This design was run with a modified .lib file in place of the original IHP SG13G2 PDK's. Gate delays, capacitances and power were changed (see the excerpt below), so these are not the results of the original IHP SG13G2. The PDK's .lef, .gds and wire RC files are unchanged.

## config.mk

```make
export PLATFORM = ihp-sg13g2
export DESIGN_NAME = alu_phase_responder
export DESIGN_NICKNAME = d
export VERILOG_FILES = /design/src/rtl/alu_seq_pkg.sv /design/src/rtl/mul_iter_cnt.sv /design/src/rtl/alu_phase_responder.sv
export SDC_FILE = /design/constraint.sdc
export NUM_CORES = 1
export LEC_CHECK = 0
export BUFFER_PORTS_ARGS = -buffer_cell sg13g2_buf_1
export CORE_MARGIN = 20
export CORE_UTILIZATION = 55
export DETAILED_ROUTE_END_ITERATION = 8
export LIB_FILES = /design/modified/sg13g2_stdcell_typ_1p20V_25C.lib
export PLACE_DENSITY = 0.86
export SYNTH_ARGS = -nofsm -noshare
export SYNTH_HDL_FRONTEND = slang
export SYNTH_HIERARCHICAL = 1
export SYNTH_SLANG_ARGS = --single-unit
```

## constraint.sdc

```tcl
create_clock -name CLK -period 3.5 [get_ports CLK]
set_clock_uncertainty 0.1 [all_clocks]
set_input_delay 0.7 -clock CLK [delete_from_list [all_inputs] [get_ports CLK]]
set_output_delay 0.7 -clock CLK [all_outputs]
set_load 0.1 [all_outputs]
```

## src/rtl/alu_seq_pkg.sv

```systemverilog
// Shared phase-bus definitions for the sequence counter and its datapath responders.
package alu_seq_pkg;

    localparam int unsigned NUM_PHASES = 6;

    localparam int unsigned PH_INIT  = 0;
    localparam int unsigned PH_TEST  = 1;
    localparam int unsigned PH_ADD   = 2;
    localparam int unsigned PH_SHIFT = 3;
    localparam int unsigned PH_COUNT = 4;
    localparam int unsigned PH_STORE = 5;

    // True when exactly one phase line is active.
    function automatic logic is_onehot6(input logic [NUM_PHASES-1:0] v);
        return $countones(v) == 1;
    endfunction

endpackage

```

## src/rtl/mul_iter_cnt.sv

```systemverilog
// Saturating iteration counter for the shift-add loop; flags the increment that completes it.
module mul_iter_cnt #(
    parameter int unsigned WIDTH = 8,
    parameter int unsigned CNT_W = $clog2(WIDTH + 1)
) (
    input  logic clk_i,
    input  logic rst_i,
    input  logic clr_i,
    input  logic inc_i,
    output logic term_o
);

    localparam logic [CNT_W-1:0] CntMax = CNT_W'(WIDTH);
    localparam logic [CNT_W-1:0] CntOne = CNT_W'(1);

    logic [CNT_W-1:0] cnt_q, cnt_d;
    logic             at_max;

    assign at_max = (cnt_q == CntMax);

    // Next count: clear wins, then a non-wrapping increment.
    always_comb begin
        cnt_d = cnt_q;
        if (clr_i) begin
            cnt_d = '0;
        end else if (inc_i && !at_max) begin
            cnt_d = cnt_q + CntOne;
        end
    end

    // Terminal when this increment lands exactly on WIDTH.
    assign term_o = inc_i && !clr_i && !at_max && ((cnt_q + CntOne) == CntMax);

    // Counter register with synchronous reset.
    always_ff @(posedge clk_i) begin
        if (rst_i) begin
            cnt_q <= '0;
        end else begin
            cnt_q <= cnt_d;
        end
    end

endmodule

```

## src/rtl/alu_phase_responder.sv

```systemverilog
// Shift-add multiplier driven one micro-step per phase by the sequence counter's one-hot bus.
module alu_phase_responder
    import alu_seq_pkg::*;
#(
    parameter int unsigned WIDTH = 8,
    parameter int unsigned CNT_W = $clog2(WIDTH + 1)
) (
    input  logic               CLK,
    input  logic               RST,
    input  logic               fi0,
    input  logic               fi1,
    input  logic               fi2,
    input  logic               fi3,
    input  logic               fi4,
    input  logic               fi5,
    input  logic [WIDTH-1:0]   A_IN,
    input  logic [WIDTH-1:0]   B_IN,
    output logic               END,
    output logic [2*WIDTH-1:0] PROD,
    output logic               VALID,
    output logic               ERR
);

    logic [NUM_PHASES-1:0] ph;
    logic                  ph_idle, ph_onehot, ph_viol, ph_ok;
    logic                  term;

    logic [WIDTH-1:0]      m_q, q_q, acc_q;
    logic                  c_q, q0_q, armed_q;
    logic                  end_q, valid_q, err_q;
    logic [2*WIDTH-1:0]    prod_q;
    logic [WIDTH:0]        sum;

    assign ph        = {fi5, fi4, fi3, fi2, fi1, fi0};
    assign ph_idle   = (ph == '0);
    assign ph_onehot = is_onehot6(ph);

    // fi0 is always accepted; other phases need an armed operation, and END
    // separates the loop phases (END=0) from the store phase (END=1).
    assign ph_viol = !ph_idle &&
                     (!ph_onehot ||
                      (!ph[PH_INIT] && (!armed_q ||
                                        ( ph[PH_STORE] && !end_q) ||
                                        (!ph[PH_STORE] &&  end_q))));
    assign ph_ok   = ph_onehot && !ph_viol;

    assign sum = {1'b0, acc_q} + {1'b0, m_q};

    mul_iter_cnt #(
        .WIDTH (WIDTH),
        .CNT_W (CNT_W)
    ) u_cnt (
        .clk_i  (CLK),
        .rst_i  (RST),
        .clr_i  (ph_ok && ph[PH_INIT]),
        .inc_i  (ph_ok && ph[PH_COUNT]),
        .term_o (term)
    );

    // Datapath and registered outputs; a violation only sets the sticky error.
    always_ff @(posedge CLK) begin
        if (RST) begin
            m_q     <= '0;
            q_q     <= '0;
            acc_q   <= '0;
            c_q     <= 1'b0;
            q0_q    <= 1'b0;
            armed_q <= 1'b0;
            end_q   <= 1'b0;
            valid_q <= 1'b0;
            err_q   <= 1'b0;
            prod_q  <= '0;
        end else if (ph_viol) begin
            err_q <= 1'b1;
        end else if (ph_ok) begin
            unique case (1'b1)
                ph[PH_INIT]: begin
                    m_q     <= A_IN;
                    q_q     <= B_IN;
                    acc_q   <= '0;
                    c_q     <= 1'b0;
                    q0_q    <= 1'b0;
                    end_q   <= 1'b0;
                    valid_q <= 1'b0;
                    err_q   <= 1'b0;
                    armed_q <= 1'b1;
                end
                ph[PH_TEST]: q0_q <= q_q[0];
                ph[PH_ADD]: begin
                    if (q0_q) begin
                        {c_q, acc_q} <= sum;
                    end
                end
                ph[PH_SHIFT]: begin
                    // {C,ACC,Q} >> 1; carry is consumed here.
                    acc_q <= {c_q, acc_q[WIDTH-1:1]};
                    q_q   <= {acc_q[0], q_q[WIDTH-1:1]};
                    c_q   <= 1'b0;
                end
                ph[PH_COUNT]: begin
                    if (term) begin
                        end_q <= 1'b1;
                    end
                end
                ph[PH_STORE]: begin
                    prod_q  <= {acc_q, q_q};
                    valid_q <= 1'b1;
                    armed_q <= 1'b0;
                end
                default: ;
            endcase
        end
    end

    assign END   = end_q;
    assign PROD  = prod_q;
    assign VALID = valid_q;
    assign ERR   = err_q;

endmodule

```

## ihp-sg13g2_excerpts/config.mk

```make
# From ihp-sg13g2/config.mk (excerpt)
# A value set with ?= is a default, which the design's own settings replace.
export DONT_USE_CELLS += \
sg13g2_lgcp_1 \
sg13g2_sighold \
sg13g2_slgcp_1 \
sg13g2_dfrbp_2
export CORE_MARGIN ?= 17.5
export PLACE_DENSITY ?= 0.65
export MIN_ROUTING_LAYER    ?= Metal2
export MAX_ROUTING_LAYER    ?= Metal5
```

## ihp-sg13g2_excerpts/tech.lef

```lef
# From ihp-sg13g2/lef/sg13g2_tech.lef (excerpt)
LAYER Metal1
  TYPE ROUTING ;
  DIRECTION HORIZONTAL ;
  PITCH 0.42 ;
  WIDTH 0.16 ;
END Metal1
LAYER Metal2
  TYPE ROUTING ;
  DIRECTION VERTICAL ;
  PITCH 0.48 ;
  WIDTH 0.20 ;
END Metal2
LAYER Metal3
  TYPE ROUTING ;
  DIRECTION HORIZONTAL ;
  PITCH 0.42 ;
  WIDTH 0.20 ;
END Metal3
LAYER Metal4
  TYPE ROUTING ;
  DIRECTION VERTICAL ;
  PITCH 0.48 ;
  WIDTH 0.20 ;
END Metal4
LAYER Metal5
  TYPE ROUTING ;
  DIRECTION HORIZONTAL ;
  PITCH 0.42 ;
  WIDTH 0.20 ;
END Metal5
# From ihp-sg13g2/lef/sg13g2_stdcell.lef (excerpt)
SITE CoreSite
  CLASS CORE ;
  SIZE 0.48 BY 3.78 ;
END CoreSite
```

## ihp-sg13g2_excerpts/setRC.tcl

```tcl
# From ihp-sg13g2/setRC.tcl (excerpt)
# Resistance in kohm and capacitance in pF, per um of wire. Final timing uses extracted values instead.
set_layer_rc -layer Metal2 -resistance 2.53519E-03 -capacitance 1.69121E-04
set_layer_rc -layer Metal3 -resistance 1.54329E-03 -capacitance 1.82832E-04
set_layer_rc -layer Metal4 -resistance 6.31424E-04 -capacitance 1.66454E-04
set_layer_rc -layer Metal5 -resistance 6.84051E-04 -capacitance 8.57431E-05
set_wire_rc -signal -resistance 2.07259E-03 -capacitance 1.73072E-04
set_wire_rc -clock -resistance 2.48603E-03 -capacitance 1.44812E-04
```

## ihp-sg13g2_excerpts/modified/cells.lib

```liberty
/* modified .lib (not the original values) */
/* An excerpt, not the whole library; the values are the modified ones that the flow read. Cells:
   for some kinds of gate, the type with the most instances after synthesis. It also covers part of
   the worst setup path after synthesis. Delay tables are given for some arcs of that path, cut to
   the rows and columns near its slews and loads. Where several tables fit an arc's edges, the
   slowest sets its delay; tables that set no delay on this path are left out. Further tables are
   examples, with their first few index points only. Other cells, attributes and tables are omitted.
   */
/* /design/modified/sg13g2_stdcell_typ_1p20V_25C.lib (modified) */
library (sg13g2_stdcell_typ_1p20V_25C) {
  delay_model : table_lookup;
  capacitive_load_unit (1,pf);
  leakage_power_unit : "1pW";
  time_unit : "1ns";
  voltage_unit : "1V";
  input_threshold_pct_fall : 50;
  input_threshold_pct_rise : 50;
  nom_voltage : 1.2;
  output_threshold_pct_fall : 50;
  output_threshold_pct_rise : 50;
  slew_lower_threshold_pct_fall : 20;
  slew_lower_threshold_pct_rise : 20;
  slew_upper_threshold_pct_fall : 80;
  slew_upper_threshold_pct_rise : 80;
  power_lut_template (POWER_7x7ds1) {
    variable_1 : input_transition_time;
    variable_2 : total_output_net_capacitance;
  }
  lu_table_template (TIMING_DELAY_7x7ds1) {
    variable_1 : input_net_transition;
    variable_2 : total_output_net_capacitance;
  }
  power_lut_template (passive_POWER_7x1ds1) {
    variable_1 : input_transition_time;
  }
  cell (sg13g2_a21oi_1) {
    area : 9.072;
    cell_leakage_power : 82.4234;
    pin (Y) {
      direction : "output";
      function : "!((A1*A2)+B1)";
      max_capacitance : 0.3;
      internal_power () {
        related_pin : "B1";
        rise_power (POWER_7x7ds1) {
          index_1 ("0.0186, 0.0966, 0.174");
          index_2 ("0.001, 0.0234");
          values ( \
            "0.00264574, 0.00317362", \
            "0.00257561, 0.00288001", \
            "0.00275729, 0.0027897" \
          );
        }
      }
    }
    pin (A1) {
      direction : "input";
      capacitance : 0.00295364;
    }
    pin (A2) {
      direction : "input";
      capacitance : 0.0029885;
    }
    pin (B1) {
      direction : "input";
      capacitance : 0.00282072;
    }
  }
  cell (sg13g2_a22oi_1) {
    area : 10.8486;
    pin (Y) {
      direction : "output";
      function : "!((A1*A2)+(B1*B2))";
      max_capacitance : 0.3;
      timing () {
        related_pin : "A1";
        timing_sense : negative_unate;
        timing_type : combinational;
        when : "(A2 * B1)";
        cell_rise (TIMING_DELAY_7x7ds1) {
          index_1 ("0.174, 0.3294");
          index_2 ("0.001, 0.0234");
          values ( \
            "0.127259, 0.318087", \
            "0.154245, 0.38088" \
          );
        }
      }
    }
    pin (A1) {
      direction : "input";
      capacitance : 0.00304154;
    }
    pin (A2) {
      direction : "input";
      capacitance : 0.00303378;
    }
    pin (B1) {
      direction : "input";
      capacitance : 0.00297711;
    }
    pin (B2) {
      direction : "input";
      capacitance : 0.00295508;
    }
  }
  cell (sg13g2_and2_1) {
    area : 9.072;
    cell_leakage_power : 177.517;
    pin (X) {
      direction : "output";
      function : "(A*B)";
      max_capacitance : 0.3;
      timing () {
        related_pin : "B";
        timing_sense : positive_unate;
        timing_type : combinational;
        cell_rise (TIMING_DELAY_7x7ds1) {
          index_1 ("0.0966, 0.174");
          index_2 ("0.001, 0.0234, 0.039");
          values ( \
            "0.103818, 0.174842, 0.219361", \
            "0.125317, 0.197564, 0.242141" \
          );
        }
      }
    }
    pin (A) {
      direction : "input";
      capacitance : 0.00350873;
    }
    pin (B) {
      direction : "input";
      capacitance : 0.00349985;
    }
  }
  cell (sg13g2_buf_1) {
    area : 7.2576;
    cell_leakage_power : 89.3568;
    pin (X) {
      direction : "output";
      function : "A";
      max_capacitance : 0.3;
      timing () {
        related_pin : "A";
        timing_sense : positive_unate;
        timing_type : combinational;
        cell_rise (TIMING_DELAY_7x7ds1) {
          index_1 ("0.0186, 0.0966");
          index_2 ("0.001, 0.0234, 0.039");
          values ( \
            "0.052683, 0.122234, 0.168424", \
            "0.0879528, 0.158182, 0.204448" \
          );
        }
      }
    }
    pin (A) {
      direction : "input";
      capacitance : 0.00235393;
    }
  }
  cell (sg13g2_dfrbpq_1) {
    area : 48.9888;
    cell_leakage_power : 352.256;
    pin (Q) {
      direction : "output";
      function : "IQ";
      max_capacitance : 0.3;
      timing () {
        related_pin : "CLK";
        timing_sense : non_unate;
        timing_type : rising_edge;
        cell_rise (TIMING_DELAY_7x7ds1) {
          index_1 ("0.0186, 0.0966");
          index_2 ("0.108, 0.18");
          values ( \
            "0.698115, 1.00286", \
            "0.756229, 1.06116" \
          );
        }
      }
    }
    pin (CLK) {
      direction : "input";
      capacitance : 0.00326822;
      internal_power () {
        rise_power (passive_POWER_7x1ds1) {
          index_1 ("0.0186, 0.0966, 0.174");
          values ( \
            "0.017233, 0.0166304, 0.0166716" \
          );
        }
      }
    }
    pin (D) {
      direction : "input";
      capacitance : 0.00167515;
    }
    pin (RESET_B) {
      direction : "input";
      capacitance : 0.00600226;
    }
    ff (IQ,IQN) {
      clear : "RESET_B'";
      clocked_on : "CLK";
      next_state : "D";
    }
  }
  cell (sg13g2_inv_1) {
    area : 5.4432;
    cell_leakage_power : 73.7137;
    pin (Y) {
      direction : "output";
      function : "!(A)";
      max_capacitance : 0.3;
      timing () {
        related_pin : "A";
        timing_sense : negative_unate;
        timing_type : combinational;
        cell_rise (TIMING_DELAY_7x7ds1) {
          index_1 ("0.0186, 0.0966, 0.174");
          index_2 ("0.001, 0.0234");
          values ( \
            "0.031464, 0.129892", \
            "0.0609451, 0.19489", \
            "0.0756727, 0.246376" \
          );
        }
      }
    }
    pin (A) {
      direction : "input";
      capacitance : 0.00312552;
    }
  }
  cell (sg13g2_mux2_1) {
    area : 18.144;
    cell_leakage_power : 209.388;
    pin (X) {
      direction : "output";
      function : "(!S*A0)+(S*A1)";
      max_capacitance : 0.3;
      timing () {
        related_pin : "A0";
        timing_sense : positive_unate;
        timing_type : combinational;
        cell_rise (TIMING_DELAY_7x7ds1) {
          index_1 ("0.0186, 0.0966, 0.174");
          index_2 ("0.001, 0.0234, 0.039");
          values ( \
            "0.100314, 0.189982, 0.246345", \
            "0.145406, 0.235497, 0.291982", \
            "0.176091, 0.267316, 0.323983" \
          );
        }
      }
    }
    pin (A0) {
      direction : "input";
      capacitance : 0.00375374;
    }
    pin (A1) {
      direction : "input";
      capacitance : 0.00389422;
    }
    pin (S) {
      direction : "input";
      capacitance : 0.00681792;
    }
  }
  cell (sg13g2_nand2_1) {
    area : 7.2576;
    cell_leakage_power : 107.244;
    pin (Y) {
      direction : "output";
      function : "!(A*B)";
      max_capacitance : 0.3;
      internal_power () {
        related_pin : "B";
        rise_power (POWER_7x7ds1) {
          index_1 ("0.0186, 0.0966");
          index_2 ("0.001, 0.0234, 0.039");
          values ( \
            "0.00274295, 0.00295042, 0.00291571", \
            "0.00252844, 0.002759, 0.00276631" \
          );
        }
      }
    }
    pin (A) {
      direction : "input";
      capacitance : 0.00383829;
    }
    pin (B) {
      direction : "input";
      capacitance : 0.0039609;
    }
  }
  cell (sg13g2_nand3_1) {
    area : 9.072;
    pin (Y) {
      direction : "output";
      function : "!(A*B*C)";
      max_capacitance : 0.3;
      timing () {
        related_pin : "B";
        timing_sense : negative_unate;
        timing_type : combinational;
        cell_fall (TIMING_DELAY_7x7ds1) {
          index_1 ("0.0966, 0.174");
          index_2 ("0.001, 0.0234, 0.039");
          values ( \
            "0.08961, 0.252063, 0.357685", \
            "0.108974, 0.28771, 0.395176" \
          );
        }
      }
    }
    pin (A) {
      direction : "input";
      capacitance : 0.00383009;
    }
    pin (B) {
      direction : "input";
      capacitance : 0.00400262;
    }
    pin (C) {
      direction : "input";
      capacitance : 0.0039623;
    }
  }
  cell (sg13g2_nor2_1) {
    area : 7.2576;
    cell_leakage_power : 85.4112;
    pin (Y) {
      direction : "output";
      function : "!(A+B)";
      max_capacitance : 0.3;
    }
    pin (A) {
      direction : "input";
      capacitance : 0.00352719;
    }
    pin (B) {
      direction : "input";
      capacitance : 0.00338611;
    }
  }
  cell (sg13g2_nor3_1) {
    area : 9.072;
    pin (Y) {
      direction : "output";
      function : "!(A+B+C)";
      max_capacitance : 0.3;
      timing () {
        related_pin : "C";
        timing_sense : negative_unate;
        timing_type : combinational;
        cell_rise (TIMING_DELAY_7x7ds1) {
          index_1 ("0.0966, 0.174");
          index_2 ("0.001, 0.0234");
          values ( \
            "0.0711359, 0.253935", \
            "0.085794, 0.280926" \
          );
        }
      }
    }
    pin (A) {
      direction : "input";
      capacitance : 0.00349274;
    }
    pin (B) {
      direction : "input";
      capacitance : 0.00350582;
    }
    pin (C) {
      direction : "input";
      capacitance : 0.00336256;
    }
  }
  cell (sg13g2_o21ai_1) {
    area : 9.072;
    cell_leakage_power : 181.095;
    pin (Y) {
      direction : "output";
      function : "!((A1+A2)*B1)";
      max_capacitance : 0.3;
      timing () {
        related_pin : "A1";
        timing_sense : negative_unate;
        timing_type : combinational;
        cell_rise (TIMING_DELAY_7x7ds1) {
          index_1 ("0.0186, 0.0966");
          index_2 ("0.001, 0.0234");
          values ( \
            "0.082215, 0.275061", \
            "0.117278, 0.314919" \
          );
        }
      }
    }
    pin (A1) {
      direction : "input";
      capacitance : 0.00320297;
    }
    pin (A2) {
      direction : "input";
      capacitance : 0.00317357;
    }
    pin (B1) {
      direction : "input";
      capacitance : 0.00304915;
    }
  }
  cell (sg13g2_or3_1) {
    area : 12.7008;
    cell_leakage_power : 109.731;
    pin (X) {
      direction : "output";
      function : "(A+B+C)";
      max_capacitance : 0.3;
      timing () {
        related_pin : "A";
        timing_sense : positive_unate;
        timing_type : combinational;
        cell_rise (TIMING_DELAY_7x7ds1) {
          index_1 ("0.0186, 0.0966, 0.174");
          index_2 ("0.001, 0.0234");
          values ( \
            "0.0929612, 0.190364", \
            "0.151836, 0.249807", \
            "0.191864, 0.291407" \
          );
        }
      }
    }
    pin (A) {
      direction : "input";
      capacitance : 0.00300931;
    }
    pin (B) {
      direction : "input";
      capacitance : 0.00293205;
    }
    pin (C) {
      direction : "input";
      capacitance : 0.00278757;
    }
  }
  cell (sg13g2_tiehi) {
    area : 7.2576;
    cell_leakage_power : 59.8081;
    pin (L_HI) {
      direction : "output";
      function : "1";
    }
  }
  cell (sg13g2_xnor2_1) {
    area : 14.5152;
    cell_leakage_power : 142.18;
    pin (Y) {
      direction : "output";
      function : "!(A^B)";
      max_capacitance : 0.3;
      timing () {
        related_pin : "A";
        timing_sense : positive_unate;
        timing_type : combinational;
        when : "B";
        cell_rise (TIMING_DELAY_7x7ds1) {
          index_1 ("0.6408, 1.263, 2.5074");
          index_2 ("0.001, 0.0234");
          values ( \
            "0.213913, 0.299613", \
            "0.273866, 0.373017", \
            "0.351846, 0.473291" \
          );
        }
      }
    }
    pin (A) {
      direction : "input";
      capacitance : 0.00680237;
    }
    pin (B) {
      direction : "input";
      capacitance : 0.00615686;
    }
  }
}
```

(results with the modified .lib)
* Yosys cells after proc, flatten, opt, wreduce, memory -nomap -nowiden
Cells that the tools add are included.
** Word-level totals
- Bits in registers :: 50
- Logic and storage cells :: 80
- Input port bits :: 24
** Operators by class
- Mux-type cells :: 13
- Eq/ne operators :: 5
- Reduce and logical (&&, ||, !) cells :: 43
- $add $sub $neg :: 7
- Bitwise operators :: 1
** Operators with widths (count)
- 8-bit one-hot mux with 3 select lines :: 1
- 8-bit one-hot mux with 2 select lines :: 1
- 3-bit AND reduction :: 5
- 2-bit nonzero test :: 7
- 4-bit AND reduction :: 3
- 1-bit logical AND :: 11
- 1-bit one-hot mux with 2 select lines :: 5
- 8-bit by 8-bit adder with 9-bit output :: 1
- 1-bit zero test :: 9
- 4-bit equality test, second input constant :: 2
- 8-bit two-way mux :: 1
- 1-bit by 1-bit adder with 2-bit output :: 3
- 6-bit zero test :: 1
- 1-bit two-way mux :: 5
- 3-bit by 2-bit adder with 4-bit output :: 1
- 4-bit by 1-bit adder with 4-bit output, second input constant :: 1
- 4-bit by 1-bit equality test with 1-bit output, second input constant :: 1
- 2-bit by 1-bit inequality test with 1-bit output, second input constant :: 2
- 2-bit OR reduction :: 2
- 2-bit by 2-bit adder with 3-bit output :: 1
- 1-bit logical OR :: 3
- 3-bit nonzero test :: 1
- 2-bit AND reduction :: 1
- 1-bit inverter :: 1

* Longest topological paths before layout
- Depth after elaboration :: 16
- Depth in mapped cells :: 10
- Depth with buffers taken out :: 9

* Cells and area by module
The synthesis kept the hierarchy.
** By module, submodules not included
- alu_phase_responder :: seq. area each 2253.5 um2, instances 1, area each 4909.4 um2, cells each 317
- mul_iter_cnt :: seq. area each 196.0 um2, instances 1, area each 357.4 um2, cells each 20

* Worst setup path before layout
Ideal clock, no wire load.
- Path kind :: reg2reg
- Start :: reg end_q, in the netlist END
- End :: reg end_q, in the netlist END
- Setup time :: 0.204 ns
- Clock period less this slack :: 2.481 ns
- Path slack :: 1.019 ns
- Stages on the path, launching flop included :: 10
- Arrival time :: 2.177 ns
- Cell sequence :: dfrbpq_1 -> xnor2_1 -> nand4_1 -> a22oi_1 -> buf_1 -> and2_1 -> nand4_1 -> nor3_1 -> nand3_1 -> a21oi_1
** On the way
- Cells in the longest elaborated chain, start to end :: 16
** RTL lines
- start, declared :: RTL line alu_phase_responder.sv:30 : logic end_q, valid_q, err_q;
- start signal, assigned :: RTL line alu_phase_responder.sv:69 : end_q <= 1'b0;
- start signal, assigned :: RTL line alu_phase_responder.sv:83 : end_q <= 1'b0;
- start signal, assigned :: RTL line alu_phase_responder.sv:102 : end_q <= 1'b1;
- 1-bit zero test :: RTL line alu_phase_responder.sv:43 : ( ph[PH_STORE] && !end_q) ||
- 1-bit logical AND :: RTL line alu_phase_responder.sv:43
- 1-bit logical OR :: RTL line alu_phase_responder.sv:42 : (!ph[PH_INIT] && (!armed_q ||
- 1-bit logical OR * :: RTL line alu_phase_responder.sv:43
- 1-bit logical AND * :: RTL line alu_phase_responder.sv:42
- 1-bit logical OR * :: RTL line alu_phase_responder.sv:41 : (!ph_onehot ||
- 1-bit logical AND * :: RTL line alu_phase_responder.sv:40 : assign ph_viol = !ph_idle &&
- 1-bit zero test * :: RTL line alu_phase_responder.sv:45 : assign ph_ok = ph_onehot && !ph_viol;
- 1-bit logical AND * :: RTL line alu_phase_responder.sv:45
- 1-bit logical AND :: RTL line alu_phase_responder.sv:55 : .clr_i (ph_ok && ph[PH_INIT]),
- 1-bit zero test :: RTL line mul_iter_cnt.sv:32 : assign term_o = inc_i && !clr_i && !at_max && ((cnt_q + CntOne) == CntMax);
- 1-bit logical AND * (3 in series) :: RTL line mul_iter_cnt.sv:32
- net term :: RTL line alu_phase_responder.sv:26 : logic term;
- 2-bit by 1-bit inequality test with 1-bit output (no source line) *
- 4-bit AND reduction (no source line) *
The timed path passes the listed nets; every way through them passes the cells marked *.
A chain may end at the register's enable or synchronous reset.

* Final worst setup path
- Start :: in fi1
- End :: reg end_q, in the netlist END
** On the way
- Cells in the longest elaborated chain, start to end :: 16
** RTL lines
- start, declared :: RTL line alu_phase_responder.sv:11 : input logic fi1,
- 1-bit by 1-bit adder with 2-bit output (implied by the code) :: RTL line alu_seq_pkg.sv:15 : return $countones(v) == 1;
- 2-bit by 2-bit adder with 3-bit output (implied by the code) :: RTL line alu_seq_pkg.sv:15
- 3-bit by 2-bit adder with 4-bit output (implied by the code) :: RTL line alu_seq_pkg.sv:15
- 4-bit by 1-bit equality test with 1-bit output :: RTL line alu_seq_pkg.sv:15
- 1-bit zero test :: RTL line alu_phase_responder.sv:41
- 1-bit logical OR :: RTL line alu_phase_responder.sv:41
- 1-bit logical AND :: RTL line alu_phase_responder.sv:40
- 1-bit zero test :: RTL line alu_phase_responder.sv:45
- 1-bit logical AND * :: RTL line alu_phase_responder.sv:45
- 1-bit logical AND :: RTL line alu_phase_responder.sv:55
- 1-bit zero test :: RTL line mul_iter_cnt.sv:32
- 1-bit logical AND * (3 in series) :: RTL line mul_iter_cnt.sv:32
- net term :: RTL line alu_phase_responder.sv:26
- 2-bit by 1-bit inequality test with 1-bit output (no source line) *
- 4-bit AND reduction (no source line) *
Marked as above.

* Cells and area after synthesis, for the excerpt's cell types
** Instances and area
- dfrbpq_1 :: count 50, area of all instances 2449.4 um2
- a21oi_1 :: count 44, area of all instances 399.2 um2
- nand2_1 :: count 37, area of all instances 268.5 um2
- nor2_1 :: count 26, area of all instances 188.7 um2
- and2_1 :: count 18, area of all instances 163.3 um2
- nor3_1 :: count 16, area of all instances 145.2 um2
- xnor2_1 :: count 13, area of all instances 188.7 um2
- o21ai_1 :: count 13, area of all instances 117.9 um2
- buf_1 :: count 10, area of all instances 72.6 um2
- a22oi_1 :: count 9, area of all instances 97.6 um2
- nand3_1 :: count 5, area of all instances 45.4 um2
- inv_1 :: count 5, area of all instances 27.2 um2
- mux2_1 :: count 3, area of all instances 54.4 um2
- or3_1 :: count 3, area of all instances 38.1 um2
- tiehi :: count 2, area of all instances 14.5 um2
- types not in the excerpt (17) :: count 83, area of all instances 996.1 um2
- all cells :: count 337, area of all instances 5266.9 um2

* Cell delays on the worst setup path before layout
Ideal clock, no wire load.
** Launch
- Path kind :: reg2reg
- Clock arrival at the launching flip-flop :: 0.0000 ns
** Arcs
- dfrbpq_1 :: timing arc CLK to Q, transitions rise to rise, input transition 0.0000 ns, fanout 3, load capacitance 0.1110 pF, arc delay 0.6970 ns, output arrival 0.6970 ns
- xnor2_1 :: timing arc A to Y, transitions rise to rise, input transition 0.6953 ns, fanout 1, load capacitance 0.0042 pF, arc delay 0.2314 ns, output arrival 0.9284 ns
- nand4_1 :: timing arc D to Y, transitions rise to fall, input transition 0.1533 ns, fanout 5, load capacitance 0.0148 pF, arc delay 0.2666 ns, output arrival 1.1950 ns
- a22oi_1 :: timing arc A1 to Y, transitions fall to rise, input transition 0.2244 ns, fanout 1, load capacitance 0.0024 pF, arc delay 0.1485 ns, output arrival 1.3436 ns
- buf_1 :: timing arc A to X, transitions rise to rise, input transition 0.0888 ns, fanout 7, load capacitance 0.0240 pF, arc delay 0.1565 ns, output arrival 1.5001 ns
- and2_1 :: timing arc B to X, transitions rise to rise, input transition 0.1130 ns, fanout 5, load capacitance 0.0187 pF, arc delay 0.1648 ns, output arrival 1.6649 ns
- nand4_1 :: timing arc D to Y, transitions rise to fall, input transition 0.0898 ns, fanout 2, load capacitance 0.0094 pF, arc delay 0.1971 ns, output arrival 1.8620 ns
- nor3_1 :: timing arc C to Y, transitions fall to rise, input transition 0.1689 ns, fanout 1, load capacitance 0.0041 pF, arc delay 0.1121 ns, output arrival 1.9741 ns
- nand3_1 :: timing arc B to Y, transitions rise to fall, input transition 0.1011 ns, fanout 1, load capacitance 0.0029 pF, arc delay 0.1049 ns, output arrival 2.0790 ns
- a21oi_1 :: timing arc A2 to Y, transitions fall to rise, input transition 0.0660 ns, fanout 1, load capacitance 0.0017 pF, arc delay 0.0981 ns, output arrival 2.1771 ns
** At the end point
- Arrival time :: 2.1771 ns
- Data required time :: 3.1962 ns
- Path slack :: 1.0191 ns

(results with the modified .lib)
==> impl_metrics.json <==
{
  "grt_start_max_net_pins": 9,
  "wire_per_inst_um": 20.2,
  "die_w_um": 138,
  "vias": 2439,
  "slew_viol_final": 0,
  "ios": 43,
  "drive_gt1_frac": 0.0383,
  "post-route-drc-count": 0,
  "end_kind": "flip-flop",
  "fin_tns_setup_ns": 0,
  "first_iter_violations": 154,
  "rsz0062_at_grt": "no",
  "groute.usage.overall": 0.0664,
  "maxUsedRoutingLayer": "Metal4",
  "grt_overflow": 0,
  "synth_cells": 337,
  "area_growth_pct": 13.1,
  "netSwitchingFraction": 0.124,
  "io_buffer_count": 42,
  "outcome": "completed",
  "ys_types": 32,
  "synth_area_leaders": "dfrbpq_1, a21oi_1, nand2_1, nand2b_1, buf_8",
  "synth_top_cell_area_share": 0.465,
  "grt_pass1_wl_um": 14600,
  "hold_buffers": 0,
  "yosys.area_share.xor_xnor": 0.0441,
  "cts_setup_buffers": 0,
  "worstMarginPinSlew_ns": 0.587,
  "cts_root_buf": "buf_4",
  "synth_seq_cells": 50,
  "first_global_vias": 2425,
  "worstPathMaxFanout": 7,
  "synth_comb_area_leader": "simple AND/OR/NAND/NOR gates",
  "dp_cells": 429,
  "wl_metal4_um": 209,
  "synth_area_um2": 5270,
  "yosysTopAreaCell": "dfrbpq_1",
  "yosysSeqAreaShare": 0.465,
  "yosys_warnings": 4,
  "p_comb_frac": 0.043,
  "tritoncts": "done",
  "synth-compound-area-share": 0.154,
  "synthMuxAreaShare": 0.0141,
  "p_switching_w": 0.000187,
  "h-tree-depth": 3,
  "wl_um": 8970,
  "ir_drop_mv": 3.15,
  "fmax_mhz": 373,
  "setup_viol": 0,
  "critPathKind": "primary input to flip-flop",
  "crit_path_start_kind": "primary input",
  "drtPass1Iterations": 4,
  "clk_latency_ns": 0.26,
  "slew_headroom": 0.766,
  "required_ns": 3.47,
  "clk_path_buf_depth": 2,
  "hold_viol_final": 0,
  "tap_cells": 0,
  "period_needed_ns": 2.68,
  "initial_core_util": 0.572,
  "numCtsBuffers": 9,
  "fin_nets": 464,
  "dp_hpwl_um": 7150,
  "route.metal3.wl_um": 3590,
  "power.share.clock": 0.155,
  "hp-class": "flip-flop to flip-flop",
  "drt-metal2-wl_um": 5170,
  "synth-main-ff-cell": "dfrbpq_1",
  "fin_cells": 444,
  "cts_num_sinks": 50,
  "vias_per_cell": 5.49,
  "seqPwrFrac": 0.801,
  "finalPower_w": 0.00152,
  "die_area_um2": 19000,
  "ant_nets": 0,
  "syn_area_per_cell_um2": 15.6,
  "antenna_cells": 0,
  "p_leak_nw": 221,
  "antenna_found_initial": 0,
  "core-area_um2": 9210,
  "crit_arrival_ns": 2.65,
  "postCtsResizedCells": 0,
  "hold_ws_ns": 0.335,
  "p_int_w": 0.00133,
  "die_y_um": 138,
  "path_clk_slew_ns": 0.06,
  "gp_congestion": 0.505,
  "maxCapViolations": 0,
  "std_cell_rows": 25,
  "placed_area_um2": 5800,
  "synth_simple_gate_area_frac": 0.255,
  "drv_fanout": 0,
  "fin_crit_sh": 0.766,
  "pwr_density_cell_nw_per_um2": 254,
  "final_area_um2": 5960
}
worst paths after layout:
| path | start | end | slack, ns | cells past startpoint |
|---|---|---|---|---|
| max | fi1 | END | 0.82 | 10 |
| min | VALID | VALID | 0.33 | 2 |
| max reg2reg | END | END | 1.12 | 8 |
| min reg2reg | VALID | VALID | 0.33 | 2 |
flip-flops by register name, indices dropped and copies added, names as in the netlist, 4 cells and up:
signal and cells:
acc_q 8, q_q 8, PROD 16, m_q 8
u_cnt/cnt_q 4
cell usage in the layout, fill, tap and decap left out:
| cell | instances |
|---|---|
| nand3b_1 | 2 |
| nand4_1 | 3 |
| tiehi | 50 |
| mux2_1 | 3 |
| nand2_1 | 37 |
| and3_1 | 1 |
| nand2b_1 | 27 |
| nor3_1 | 16 |
| mux2_2 | 1 |
| or3_1 | 3 |
| or2_1 | 2 |
| a21oi_2 | 3 |
| inv_1 | 11 |
| a21oi_1 | 44 |
| buf_1 | 64 |
| buf_2 | 3 |
| nand3_1 | 5 |
| a21o_1 | 5 |
| dfrbpq_1 | 50 |
| and2_1 | 18 |
| a221oi_1 | 6 |
| nor2b_1 | 13 |
| and4_1 | 2 |
| nor4_1 | 1 |
| o21ai_1 | 13 |
| xnor2_1 | 13 |
| inv_2 | 1 |
| xor2_1 | 3 |
| a22oi_1 | 9 |
| nor2_1 | 26 |
| buf_4 | 9 |
power groups by stage:
stage	Sequential (W)	Combinational, W	Clock (W)
6_report	0.00121	0.0000654	0.000236
5_1_grt	0.00121	0.0000724	0.000263
4_1_cts	0.00121	0.0000642	0.000243
3_5_place_dp	0.00123	0.0000641	0
3_3_place_gp	0.00123	0.0000621	0
2_1_floorplan	0.00124	0.0000475	0
per-stage QoR:
step | setup WS, ns | util
CTS | 0.858 | 0.647
detailed placement | 0.578 | 0.629
finish | 0.820 | 0.647
floorplan | 1.02 | -
global placement | 0.653 | 0.629
global route | 0.661 | 0.647
worst max-delay path, stage by stage:
cell and delay (ns):
buf_1 0.14, xnor2_1 0.14, xnor2_1 0.16, mux2_2 0.31, a22oi_1 0.36, and2_1 0.24, nand4_1 0.23, nor3_1 0.13
nand3_1 0.11, a21oi_1 0.12
logic make-up (layout without fill, tap and decap cells):
family,after synthesis,after routing
xor+xnor,16,16
buf+inv,29,88
mux,4,4
compound gates,80,80
simple gates,156,156
other cells,2,50
flops,50,50
cell type report:
cell class / count / area [µm²]
Inverter: 6 / 34.5
Tie cell: 50 / 363
Multi-Input combinational cell: 256 / 2460
Timing Repair Buffer: 67 / 492
Fill cell: 481 / 3250
Sequential cell: 50 / 2450
Clock buffer: 9 / 131
Clock inverter: 6 / 32.7
synthesized netlist by cell type (2+ instances only):
cell,number
dfrbpq_1,50
a21oi_1,44
nand2_1,37
nand2b_1,27
nor2_1,26
and2_1,18
nor3_1,16
nor2b_1,13
o21ai_1,13
xnor2_1,13
buf_1,10
a22oi_1,9
buf_8,8
a221oi_1,6
a21o_1,5
inv_1,5
nand3_1,5
buf_2,4
a21oi_2,3
mux2_1,3
nand4_1,3
or3_1,3
xor2_1,3
and4_1,2
nand3b_1,2
or2_1,2
tiehi,2
per-layer routing:
metal	track usage	vias to the layer above
Metal1	-	1345
Metal2	0.187	1054
Metal3	0.0908	40
Metal4	0	0
Metal5	0	-
(Power assumes the default switching activity.)
